<file path="src/rtl/nitta_to_i2c_serializer.sv">
// nitta_to_i2c_serializer
//   Buffers NITTA words in a small FIFO and emits each one as a sequence of
//   I2C_DATA_WIDTH-bit subframes. A rising edge on i2c_ready consumes the
//   current subframe. Words narrower than a whole number of subframes are
//   zero-extended, so padding sits in the top of the most significant subframe.
// Ports:
//   clk, rst        single clock, synchronous active-high reset
//   nitta_valid     from_nitta holds a word to enqueue
//   from_nitta      word to enqueue
//   splitter_ready  FIFO not full
//   overflow        sticky: a write was attempted while full
//   pending         FIFO occupancy (excludes the word being shifted out)
//   i2c_ready       level from the I2C slave; low->high consumes a subframe
//   to_i2c          current subframe (registered)
//   to_i2c_valid    to_i2c holds a valid subframe
//   frame_last      current subframe is the last of its word
module nitta_to_i2c_serializer #(
    parameter int unsigned DATA_WIDTH     = 32,
    parameter int unsigned I2C_DATA_WIDTH = 8,
    parameter int unsigned FIFO_DEPTH     = 4,
    parameter int unsigned MSB_FIRST      = 1
) (
    input  logic                                 clk,
    input  logic                                 rst,
    input  logic                                 nitta_valid,
    input  logic [DATA_WIDTH-1:0]                from_nitta,
    output logic                                 splitter_ready,
    output logic                                 overflow,
    output logic [$clog2(FIFO_DEPTH+1)-1:0]      pending,
    input  logic                                 i2c_ready,
    output logic [I2C_DATA_WIDTH-1:0]            to_i2c,
    output logic                                 to_i2c_valid,
    output logic                                 frame_last
);

    localparam int unsigned SUB_N = (DATA_WIDTH + I2C_DATA_WIDTH - 1) / I2C_DATA_WIDTH;
    localparam int unsigned PAD_W = SUB_N * I2C_DATA_WIDTH;
    localparam int unsigned PTR_W = $clog2(FIFO_DEPTH);
    localparam int unsigned CNT_W = $clog2(FIFO_DEPTH + 1);
    localparam int unsigned CW    = (SUB_N > 1) ? $clog2(SUB_N) : 1;

    localparam logic [CW-1:0]    LAST_IDX = CW'(SUB_N - 1);
    localparam logic [CNT_W-1:0] FULL_CNT = CNT_W'(FIFO_DEPTH);

    localparam logic [0:0] IDLE = 1'b0;
    localparam logic [0:0] SEND = 1'b1;

    logic [DATA_WIDTH-1:0]     fifo_mem_q [FIFO_DEPTH];
    logic [PTR_W-1:0]          wr_ptr_q, wr_ptr_d;
    logic [PTR_W-1:0]          rd_ptr_q, rd_ptr_d;
    logic [CNT_W-1:0]          count_q, count_d;
    logic                      overflow_q, overflow_d;
    logic [0:0]                state_q, state_d;
    logic [CW-1:0]             counter_q, counter_d;
    logic [PAD_W-1:0]          shift_q, shift_d;
    logic                      i2c_prev_q;
    logic [I2C_DATA_WIDTH-1:0] to_i2c_q, to_i2c_d;
    logic                      valid_q, valid_d;
    logic                      last_q, last_d;

    logic full, wr_en, pop, consume, at_last;

    // Subframe select: counter 0 is the first subframe sent in the chosen order.
    function automatic logic [I2C_DATA_WIDTH-1:0] pick(input logic [PAD_W-1:0] s,
                                                       input logic [CW-1:0]    c);
        int unsigned idx;
        idx = (MSB_FIRST != 0) ? (SUB_N - 1 - 32'(c)) : 32'(c);
        return s[idx*I2C_DATA_WIDTH +: I2C_DATA_WIDTH];
    endfunction

    always_comb begin
        full       = (count_q == FULL_CNT);
        wr_en      = nitta_valid && !full;
        overflow_d = overflow_q || (nitta_valid && full);
        consume    = i2c_ready && !i2c_prev_q && (state_q == SEND);
        at_last    = (counter_q == LAST_IDX);

        pop       = 1'b0;
        state_d   = state_q;
        counter_d = counter_q;
        shift_d   = shift_q;

        if (state_q == IDLE) begin
            if (count_q != '0) pop = 1'b1;
        end else if (consume) begin
            if (!at_last)              counter_d = counter_q + 1'b1;
            else if (count_q != '0)    pop = 1'b1;
            else                       state_d = IDLE;
        end

        if (pop) begin
            shift_d   = PAD_W'(fifo_mem_q[rd_ptr_q]);
            counter_d = '0;
            state_d   = SEND;
        end

        wr_ptr_d = wr_en ? wr_ptr_q + 1'b1 : wr_ptr_q;
        rd_ptr_d = pop   ? rd_ptr_q + 1'b1 : rd_ptr_q;
        count_d  = count_q;
        if (wr_en && !pop)      count_d = count_q + 1'b1;
        else if (!wr_en && pop) count_d = count_q - 1'b1;

        // Outputs are registered from next-state so they are valid the cycle after the edge.
        valid_d  = (state_d == SEND);
        to_i2c_d = valid_d ? pick(shift_d, counter_d) : '0;
        last_d   = valid_d && (counter_d == LAST_IDX);
    end

    always_ff @(posedge clk) begin
        i2c_prev_q <= i2c_ready;
        if (rst) begin
            wr_ptr_q   <= '0;
            rd_ptr_q   <= '0;
            count_q    <= '0;
            overflow_q <= 1'b0;
            state_q    <= IDLE;
            counter_q  <= '0;
            shift_q    <= '0;
            to_i2c_q   <= '0;
            valid_q    <= 1'b0;
            last_q     <= 1'b0;
        end else begin
            wr_ptr_q   <= wr_ptr_d;
            rd_ptr_q   <= rd_ptr_d;
            count_q    <= count_d;
            overflow_q <= overflow_d;
            state_q    <= state_d;
            counter_q  <= counter_d;
            shift_q    <= shift_d;
            to_i2c_q   <= to_i2c_d;
            valid_q    <= valid_d;
            last_q     <= last_d;
        end
    end

    always_ff @(posedge clk) begin
        if (wr_en) fifo_mem_q[wr_ptr_q] <= from_nitta;
    end

    assign splitter_ready = !full;
    assign overflow       = overflow_q;
    assign pending        = count_q;
    assign to_i2c         = to_i2c_q;
    assign to_i2c_valid   = valid_q;
    assign frame_last     = last_q;

endmodule

</file>
<file path="config.mk">
export PLATFORM = asap7
export DESIGN_NAME = nitta_to_i2c_serializer
export DESIGN_NICKNAME = d
export VERILOG_FILES = /design/src/rtl/nitta_to_i2c_serializer.sv
export SDC_FILE = /design/constraint.sdc
export NUM_CORES = 1
export LEC_CHECK = 0
export BUFFER_PORTS_ARGS = -buffer_cell BUFx2_ASAP7_75t_R
export CORE_UTILIZATION = 52
export CORNER = BC
export CTS_CLUSTER_SIZE = 28
export DETAILED_ROUTE_END_ITERATION = 10
export PLACE_DENSITY_LB_ADDON = 0.12
export SLEW_MARGIN = 20
export SYNTH_ARGS = -nofsm -noshare
export SYNTH_HDL_FRONTEND = slang
export SYNTH_SLANG_ARGS = --single-unit
</file>
<file path="constraint.sdc">
# times in ps, capacitances in fF
create_clock -name clk -period 429 [get_ports clk]
set_input_delay 0 -clock clk [delete_from_list [all_inputs] [get_ports clk]]
set_output_delay 0 -clock clk [all_outputs]
set_load 2 [all_outputs]
</file>
==> metrics, run 1 <==
RePlAce Congestion 0.554; ant diodes 0; top achievable clock speed 3300 MHz; worst hold path type primary input to flip-flop; routed via count 8,651; CTS tree done; DPL Wire Length 1.39 mm; Yosys reg bits 183; Port Buffers 50; Crit path arrival time 362 ps; initial drt markers 264; Setup Buffers After CTS 0; area leader, netlist DFFHQNx1; Leak Pwr 86.1 nW; Hold Fails Final Rpt 0; total congestion overflow 0; critical path peak fanout 37; Vias per Instance 6.92; critical path class flip-flop to flip-flop; VDD IR max 6.63 mV; Detail Route Antenna Nets 0; first-pass GRT wire length 3.76 mm; Die ar. 292 um^2; final hold slack 1.67 ps; Synth warnings 1; final WL 2.35 mm; max-slew violation count 0; Seq/Total Area, Yosys 45.0%; DR DRC count 0; Num Clock Sinks 183; Yosys top cell area share 45.0%; Yosys cell types 29; Starting Density 53.0%; Most used DFF post-synth DFFHQNx1; Hold Crit Depth 6; share of flip-flops with an asynchronous set or reset 0%; clk_skew 4.84 ps; Mapped Area 118 um^2; Max clock buf depth 2; Max-cap violations 0; Avg Synthesized Cell Area 0.127 um^2; number of CTS-inserted buffers 17; core area 224 um^2; die height 17.1 um; pin count of the biggest net entering global routing 62; PD cells 19,900 mW/mm^2; Worst Path Required 488 ps; vias in the first global route 7,799; worst slew pin tran 202 ps; Mapped Nets 966; clock latency on the worst-skew pair 64 ps; Crit. End Element flip-flop; maximum level of the CTS H-tree 4; crit share post-route 70.7%; FP Rows 55; worst r2r path cells 7; top cells by area, synth DFFHQNx1 (45%), AO21x1 (12%), OA211x2 (9.4%); Die W 17.1 um; commonest non-fill, non-tap cell in the layout BUFx2; Pre-Repair DR Iteration Count 4; Rel. slew slack 36.9%; RSZ-0062 raised after global routing no; Min Clock Period, post-route 303 ps; Ports 51; Final nets 1,165; root buffer cell BUFx4; startpoint types flip-flop; share of cells above drive strength 1 37.3%; synth-to-layout area growth 18.3%; Post-Synthesis Cells 930; GRT Overall Usage 10.0%; leading cell types in the layout, fill and taps excluded BUFx2 (239), DFFHQNx1 (182), AO21x1 (160); DR WL/cell 1.88 um; endpoints failing setup 0; status finished clean; setup_tns 0 ps; Reg clk slew, reported paths 14 ps
power breakdown:
| part | internal (W) | total (W) | switching, W | leakage [nW] |
|---|---|---|---|---|
| combinational | 0.000545 | 0.000985 | 0.000439 | 51.5 |
| clock | 0.000365 | 0.000615 | 0.000250 | 5.63 |
| sequential | 0.00103 | 0.00119 | 0.000159 | 29.0 |
repair_timing:
item	4_1_cts	5_1_grt
endpoints found under the hold margin	142	10
endpoints found under the setup margin	0	0
hold buffers	182	7
gates resized for setup	0	0
layer usage:
layer	vias up	wire length (um)	GRT usage (%)
M7	-	0	0
M3	417	1130	20.1
M6	0	0	0
M1	3520	-	-
M5	0	38	1.89
M4	41	196	2.48
M2	4673	986	24.3
stage by stage:
| step | cells | total power, W | cell area, um^2 | worst slack (ps) | util, % |
|---|---|---|---|---|---|
| after floorplan | 930 | 0.00202 | 118 | 229 | - |
| after global placement | 1031 | 0.00211 | 120 | 148 | 53.8 |
| after detailed placement | 1031 | 0.00211 | 120 | 145 | 53.8 |
| after CTS | 1244 | 0.00279 | 140 | 134 | 62.5 |
| after global routing | 1251 | 0.00287 | 140 | 120 | 62.7 |
| final | 1251 | 0.00279 | 140 | 126 | 62.7 |
critical path: stages, from the launching register on:
cell and delay, ps:
DFFHQNx1 55, NAND2x2 20, OA21x2 61, AND3x2 67, BUFx6f 33, NOR2x1 11, AO21x1 17, BUFx2 13
kinds of logic (layout without fill, tap and decap cells):
kind of cell / count (synthesis) / in the layout / share of synthesized area [%]
compound gates: 280 / 280 / 23.8
simple gates: 275 / 275 / 20.9
buf+inv: 187 / 398 / 9.60
flops: 183 / 183 / 45.0
xor+xnor: 4 / 4 / 0.541
fa+ha+maj: 1 / 1 / 0.111
worst paths after layout:
check | start | end | slack [ps]
max | pending[1] | fifo_mem_q[0][24] | 126
min | from_nitta[12] | fifo_mem_q[0][12] | 2
max reg2reg | pending[1] | fifo_mem_q[0][24] | 126
min reg2reg | fifo_mem_q[3][6] | fifo_mem_q[3][6] | 45
area by class of cell:
type,count,area (um^2)
repair buffers,252,18.8
fillers,1198,83.5
clock inverters,5,0.496
well taps,110,3.21
clock buffers,26,5.50
flip-flops and latches,183,53.4
multi-input cells,560,53.8
inverters,115,5.04
registers in the layout, indices dropped and copies added, names as in the netlist, 2 cells and up, named ones only:
register / cells
to_i2c: 8
counter_q: 2
rd_ptr_q: 2
wr_ptr_q: 2
shift_q: 32
pending: 3
fifo_mem_q: 128
cell usage after synthesis, drive strengths merged (2+ instances only):
library cell and instances:
OAI21 3, OA211 96, AND3 10, OR4 3, DFFHQN 183, AND4 33
AOI21 2, OR3 26, INV 115, XNOR2 3, AO33 7, OR2 3
NOR2 100, BUF 72, AO21 160, NAND2 85, AND2 14, OA21 10
Power figures use the tool's default switching activity.
==> run 2, diff against run 1 <==
clock period = 250 ps   (was 429 ps; I/O delays follow)
==> run 2 against run 1 <==
Flip-flop and latch count did not move. Global-route usage rose by 0.32 points. Clock skew rose by 0.70 ps. Worst hold slack got worse by 0.66 ps. Critical endpoint is now fifo_mem_q[1][9]. Largest power group unchanged. Routed wire length rose by 3.3%. Maximum frequency rose by 33%. Non-clock buffer count rose by 18. Sequential share of layout area fell by 0.49 points. Core utilization rose by 0.81 points.
==> metrics, run 2 (synthesis gave the netlist of run 1 again) <==
status finished clean; max incr delay on CP 55 ps; endpoints failing setup 0; Starting Density 53.0%; slowest CP cell DFFHQNx1; FP Rows 55; Detail Route Antenna Nets 0; Die ar. 292 um^2; worst slew pin tran 98.8 ps; GRT Overall Usage 10.3%; Leak Pwr 88.3 nW; Min Clock Period, post-route 227 ps; startpoint types flip-flop; Hold-fix buffers, CTS 189; initial drt markers 311; Max clock buf depth 2; ant diodes 0; worst hold path type primary input to flip-flop; M3 Wirelength 1.16 mm; top achievable clock speed 4400 MHz; RePlAce Congestion 0.573; Pre-Repair DR Iteration Count 4; routed via count 8,563; Worst Path Required 311 ps; critical path's top delay family simple AND/OR/NAND/NOR gates; Hold Fails Final Rpt 0; crit share post-route 90.9%; non-filler cells, final 1,269; die height 17.1 um; RSZ-0062 raised after global routing no; clk_skew 5.55 ps; placed insts 1,047; Vias per Instance 6.75; DR DRC count 0; Final Cell Area 142 um^2; core area 224 um^2; Buf/Inv on CP 2; final WL 2.43 mm; post-CTS resize count 0; DPL Wire Length 1.51 mm; Setup Buffers After CTS 0; share of cells above drive strength 1 38.3%; CP cell instances NAND2x2 > OA21x2 > AND3x2 > BUFx3 > NOR2x1 > AO21x1 > BUFx2; Top Layer Used M5; PD cells 33,600 mW/mm^2; leading cell types in the layout, fill and taps excluded BUFx2 (243), DFFHQNx1 (182), AO21x1 (160); Area after DPL 122 um^2; Port Buffers 50; maximum level of the CTS H-tree 4; max reg flops 128; first-pass GRT wire length 3.83 mm; Num Clock Sinks 183; Pwr Total 0.00478 W; root buffer cell BUFx4; Crit. End Element flip-flop; Biggest register fifo_mem_q; critical path class flip-flop to flip-flop; synth-to-layout area growth 19.9%; Rel. slew slack 69.1%; number of CTS-inserted buffers 17; wl on M2 1.05 mm; max-slew violation count 0; DR WL M4 178 um; clock latency on the worst-skew pair 65 ps; Reg clk slew, reported paths 15 ps; Ports 51; VDD IR max 9.49 mV; pin count of the biggest net entering global routing 48; commonest non-fill, non-tap cell in the layout BUFx2; setup_tns 0 ps; final hold slack 1.01 ps; Max-cap violations 0; critical path peak fanout 14; CTS tree done; Final nets 1,183; vias in the first global route 7,783; total congestion overflow 0; Crit path arrival time 288 ps; DR WL/cell 1.91 um; Die W 17.1 um
==> run 2: stage by stage <==
stage	worst slack (ps)	utilization, %
detailed placement	34.5	54.6
finish	22.7	63.5
floorplan	49.6	-
global route	20.1	63.5
global placement	36.2	54.6
CTS	26.2	63.4
==> run 2: worst paths after layout <==
check / start / to / slack, ps / cells after the start
min: from_nitta[31] / fifo_mem_q[2][31] / 1 / 6
max reg2reg: pending[1] / fifo_mem_q[1][9] / 23 / 7
max: pending[1] / fifo_mem_q[1][9] / 23 / 7
min reg2reg: fifo_mem_q[3][15] / fifo_mem_q[3][15] / 45 / 2
==> run 2: layout make-up <==
| class | count | area (um^2) |
|---|---|---|
| Fill cell | 1192 | 81.7 |
| Multi-Input combinational cell | 560 | 53.8 |
| Sequential cell | 183 | 53.4 |
| Timing Repair Buffer | 270 | 20.6 |
| Clock buffer | 25 | 5.21 |
| Inverter | 115 | 5.04 |
| Tap cell | 110 | 3.21 |
| Clock inverter | 6 | 0.773 |
==> run 2: where the power goes <==
group,switching [W],internal [W]
Combinational,0.000780,0.000942
Clock,0.000431,0.000600
Sequential,0.000249,0.00177
Total,0.00146,0.00332
==> run 2: metal layers <==
layer,up-vias,global-route usage [%]
M1,3556,-
M3,351,20.3
M4,34,2.48
M6,0,0
M2,4622,25.9
M5,0,1.79
M7,-,0
==> run 2: worst min-delay path, stage by stage <==
cell and delay [ps]:
BUFx2 10, BUFx2 12, BUFx2 12, BUFx2 12, BUFx2 15, AO21x1 15
==> run 3, diff against run 2 <==
CELL_PAD_IN_SITES_DETAIL_PLACEMENT = 0   (was not set)
CELL_PAD_IN_SITES_GLOBAL_PLACEMENT = 1   (was not set)
CORE_UTILIZATION = 44   (was 52)
CTS_CLUSTER_DIAMETER = 8   (was not set)
==> run 3 against run 2 <==
Routed wire length increased by 6.3%. Largest cell class unchanged. Non-clock buffer count grew 7. Clock power rose by 9%. Critical path depth unchanged. Final cell count increased by 1.4%. Clock skew up 0.87 ps. Sequential power is essentially flat. Flip-flop and latch count stayed put. Via count grew 2.8%. First-iteration DRC count down 38%. Worst setup slack better by 2.9 ps.
==> metrics, run 3 (synthesis gave the netlist of run 1 again) <==
GRT Overall Usage 9.23%; maximum level of the CTS H-tree 4; Min Clock Period, post-route 224 ps; commonest non-fill, non-tap cell in the layout BUFx2; Pwr Total 0.00487 W; synth-to-layout area growth 21.4%; critical path class flip-flop to flip-flop; vias in the first global route 8,128; DR WL/cell 2.01 um; share of cells above drive strength 1 38.7%; Pre-Repair DR Iteration Count 4; ant diodes 0; clock latency on the worst-skew pair 66 ps; Hold Fails Final Rpt 0; RSZ-0062 raised after global routing no; hold_sp from_nitta[4]; register-to-register setup slack 26 ps; Reg clk slew, reported paths 15 ps; Rel. slew slack 67.1%; pin count of the biggest net entering global routing 39; total congestion overflow 0; Num Clock Sinks 183; first-pass GRT wire length 4.08 mm; setup_tns 0 ps; Vias per Instance 6.84; DPL Wire Length 1.63 mm; Die W 18.4 um; status finished clean; DR DRC count 0; Ports 51; max reg flops 128; hold worst-path end fifo_mem_q[2][4]; Port Buffers 50; FF-to-FF Start pending[1]; clk_skew 6.42 ps; PD cells 33,800 mW/mm^2; routed via count 8,803; max-slew violation count 0; endpoints failing setup 0; leading cell types in the layout, fill and taps excluded BUFx2 (250), DFFHQNx1 (182), AO21x1 (160); Die ar. 339 um^2; non-filler cells, final 1,287; crit share post-route 89.7%; final WL 2.58 mm; Leak Pwr 88.9 nW; Setup Buffers After CTS 0; Crit path arrival time 284 ps; root buffer cell BUFx4; Biggest register fifo_mem_q; Max-cap violations 0; Starting Density 44.7%; critical path peak fanout 20; FP Rows 60; RePlAce Congestion 0.551; Crit. End Element flip-flop; core area 265 um^2; fin worst setup slack 25.6 ps; VDD IR max 11.3 mV; die height 18.4 um; startpoint types flip-flop; worst r2r path cells 7; worst hold path type primary input to flip-flop; Hold Crit Depth 6; Max clock buf depth 2; Detail Route Antenna Nets 0; Final nets 1,190; initial drt markers 192; DP Worst Slack 28.7 ps; number of CTS-inserted buffers 17; placed insts 1,055; top achievable clock speed 4460 MHz; worst slew pin tran 105 ps; Worst Path Required 309 ps; CTS tree done; Crit Reg-Reg Endpoint fifo_mem_q[1][30]
-- run 3: metrics by stage --
step | area [um^2] | util (%) | hold slack [ps]
6_report | 144 | 54.3 | 1.49
5_1_grt | 144 | 54.3 | 0.208
4_1_cts | 144 | 54.2 | 0.0513
3_5_place_dp | 122 | 46.1 | 5.96
3_3_place_gp | 122 | 46.1 | 5.61
2_1_floorplan | 118 | - | -9.20
-- run 3: repair_timing --
| item | in CTS | in global routing |
|---|---|---|
| gates resized for setup | 0 | 0 |
| hold buffers | 195 | 5 |
| endpoints found under the hold margin | 145 | 8 |
| setup endpoints to repair | 0 | 0 |
-- run 3: how the worst max path moves through the flow --
| stage | startpoint | endpoint | slack (ps) | cells after the start |
|---|---|---|---|---|
| after floorplan | pending[1] | fifo_mem_q[2][10] | 50 | 7 |
| after global placement | counter_q[0] | to_i2c[6] | 33 | 6 |
| after detailed placement | counter_q[0] | to_i2c[6] | 29 | 6 |
| after CTS | pending[1] | fifo_mem_q[2][11] | 31 | 7 |
| after global routing | pending[1] | fifo_mem_q[2][11] | 23 | 7 |
| final | pending[1] | fifo_mem_q[1][30] | 26 | 7 |
-- run 3: final cells by class --
class / count / area (um^2)
clock inverters: 10 / 1.88
flip-flops and latches: 183 / 53.4
inverters: 115 / 5.04
fillers: 1389 / 121
well taps: 120 / 3.50
multi-input cells: 560 / 53.8
repair buffers: 277 / 20.9
clock buffers: 22 / 5.35
-- run 3: routing by layer --
metal | track usage (%) | vias up | routed length, um
M7 | 0 | - | 1
M4 | 2.21 | 44 | 204
M3 | 18.4 | 411 | 1250
M5 | 1.78 | 2 | 46
M2 | 22.6 | 4773 | 1080
M6 | 0 | 2 | 0
M1 | - | 3571 | -
-- run 3: report_power, final --
| group | switching (W) | leakage (nW) | total [W] | internal [W] |
|---|---|---|---|---|
| registers | 0.000247 | 29.0 | 0.00202 | 0.00177 |
| logic | 0.000792 | 53.8 | 0.00173 | 0.000937 |
| clock network | 0.000472 | 6.10 | 0.00112 | 0.000649 |
-- run 3: critical path, cell delays in order, from the launching register on --
cell,delay [ps]
DFFHQNx1,55
NAND2x2,20
OA21x2,29
AND3x2,28
BUFx3,30
NOR2x1,14
AO21x1,18
BUFx2,14
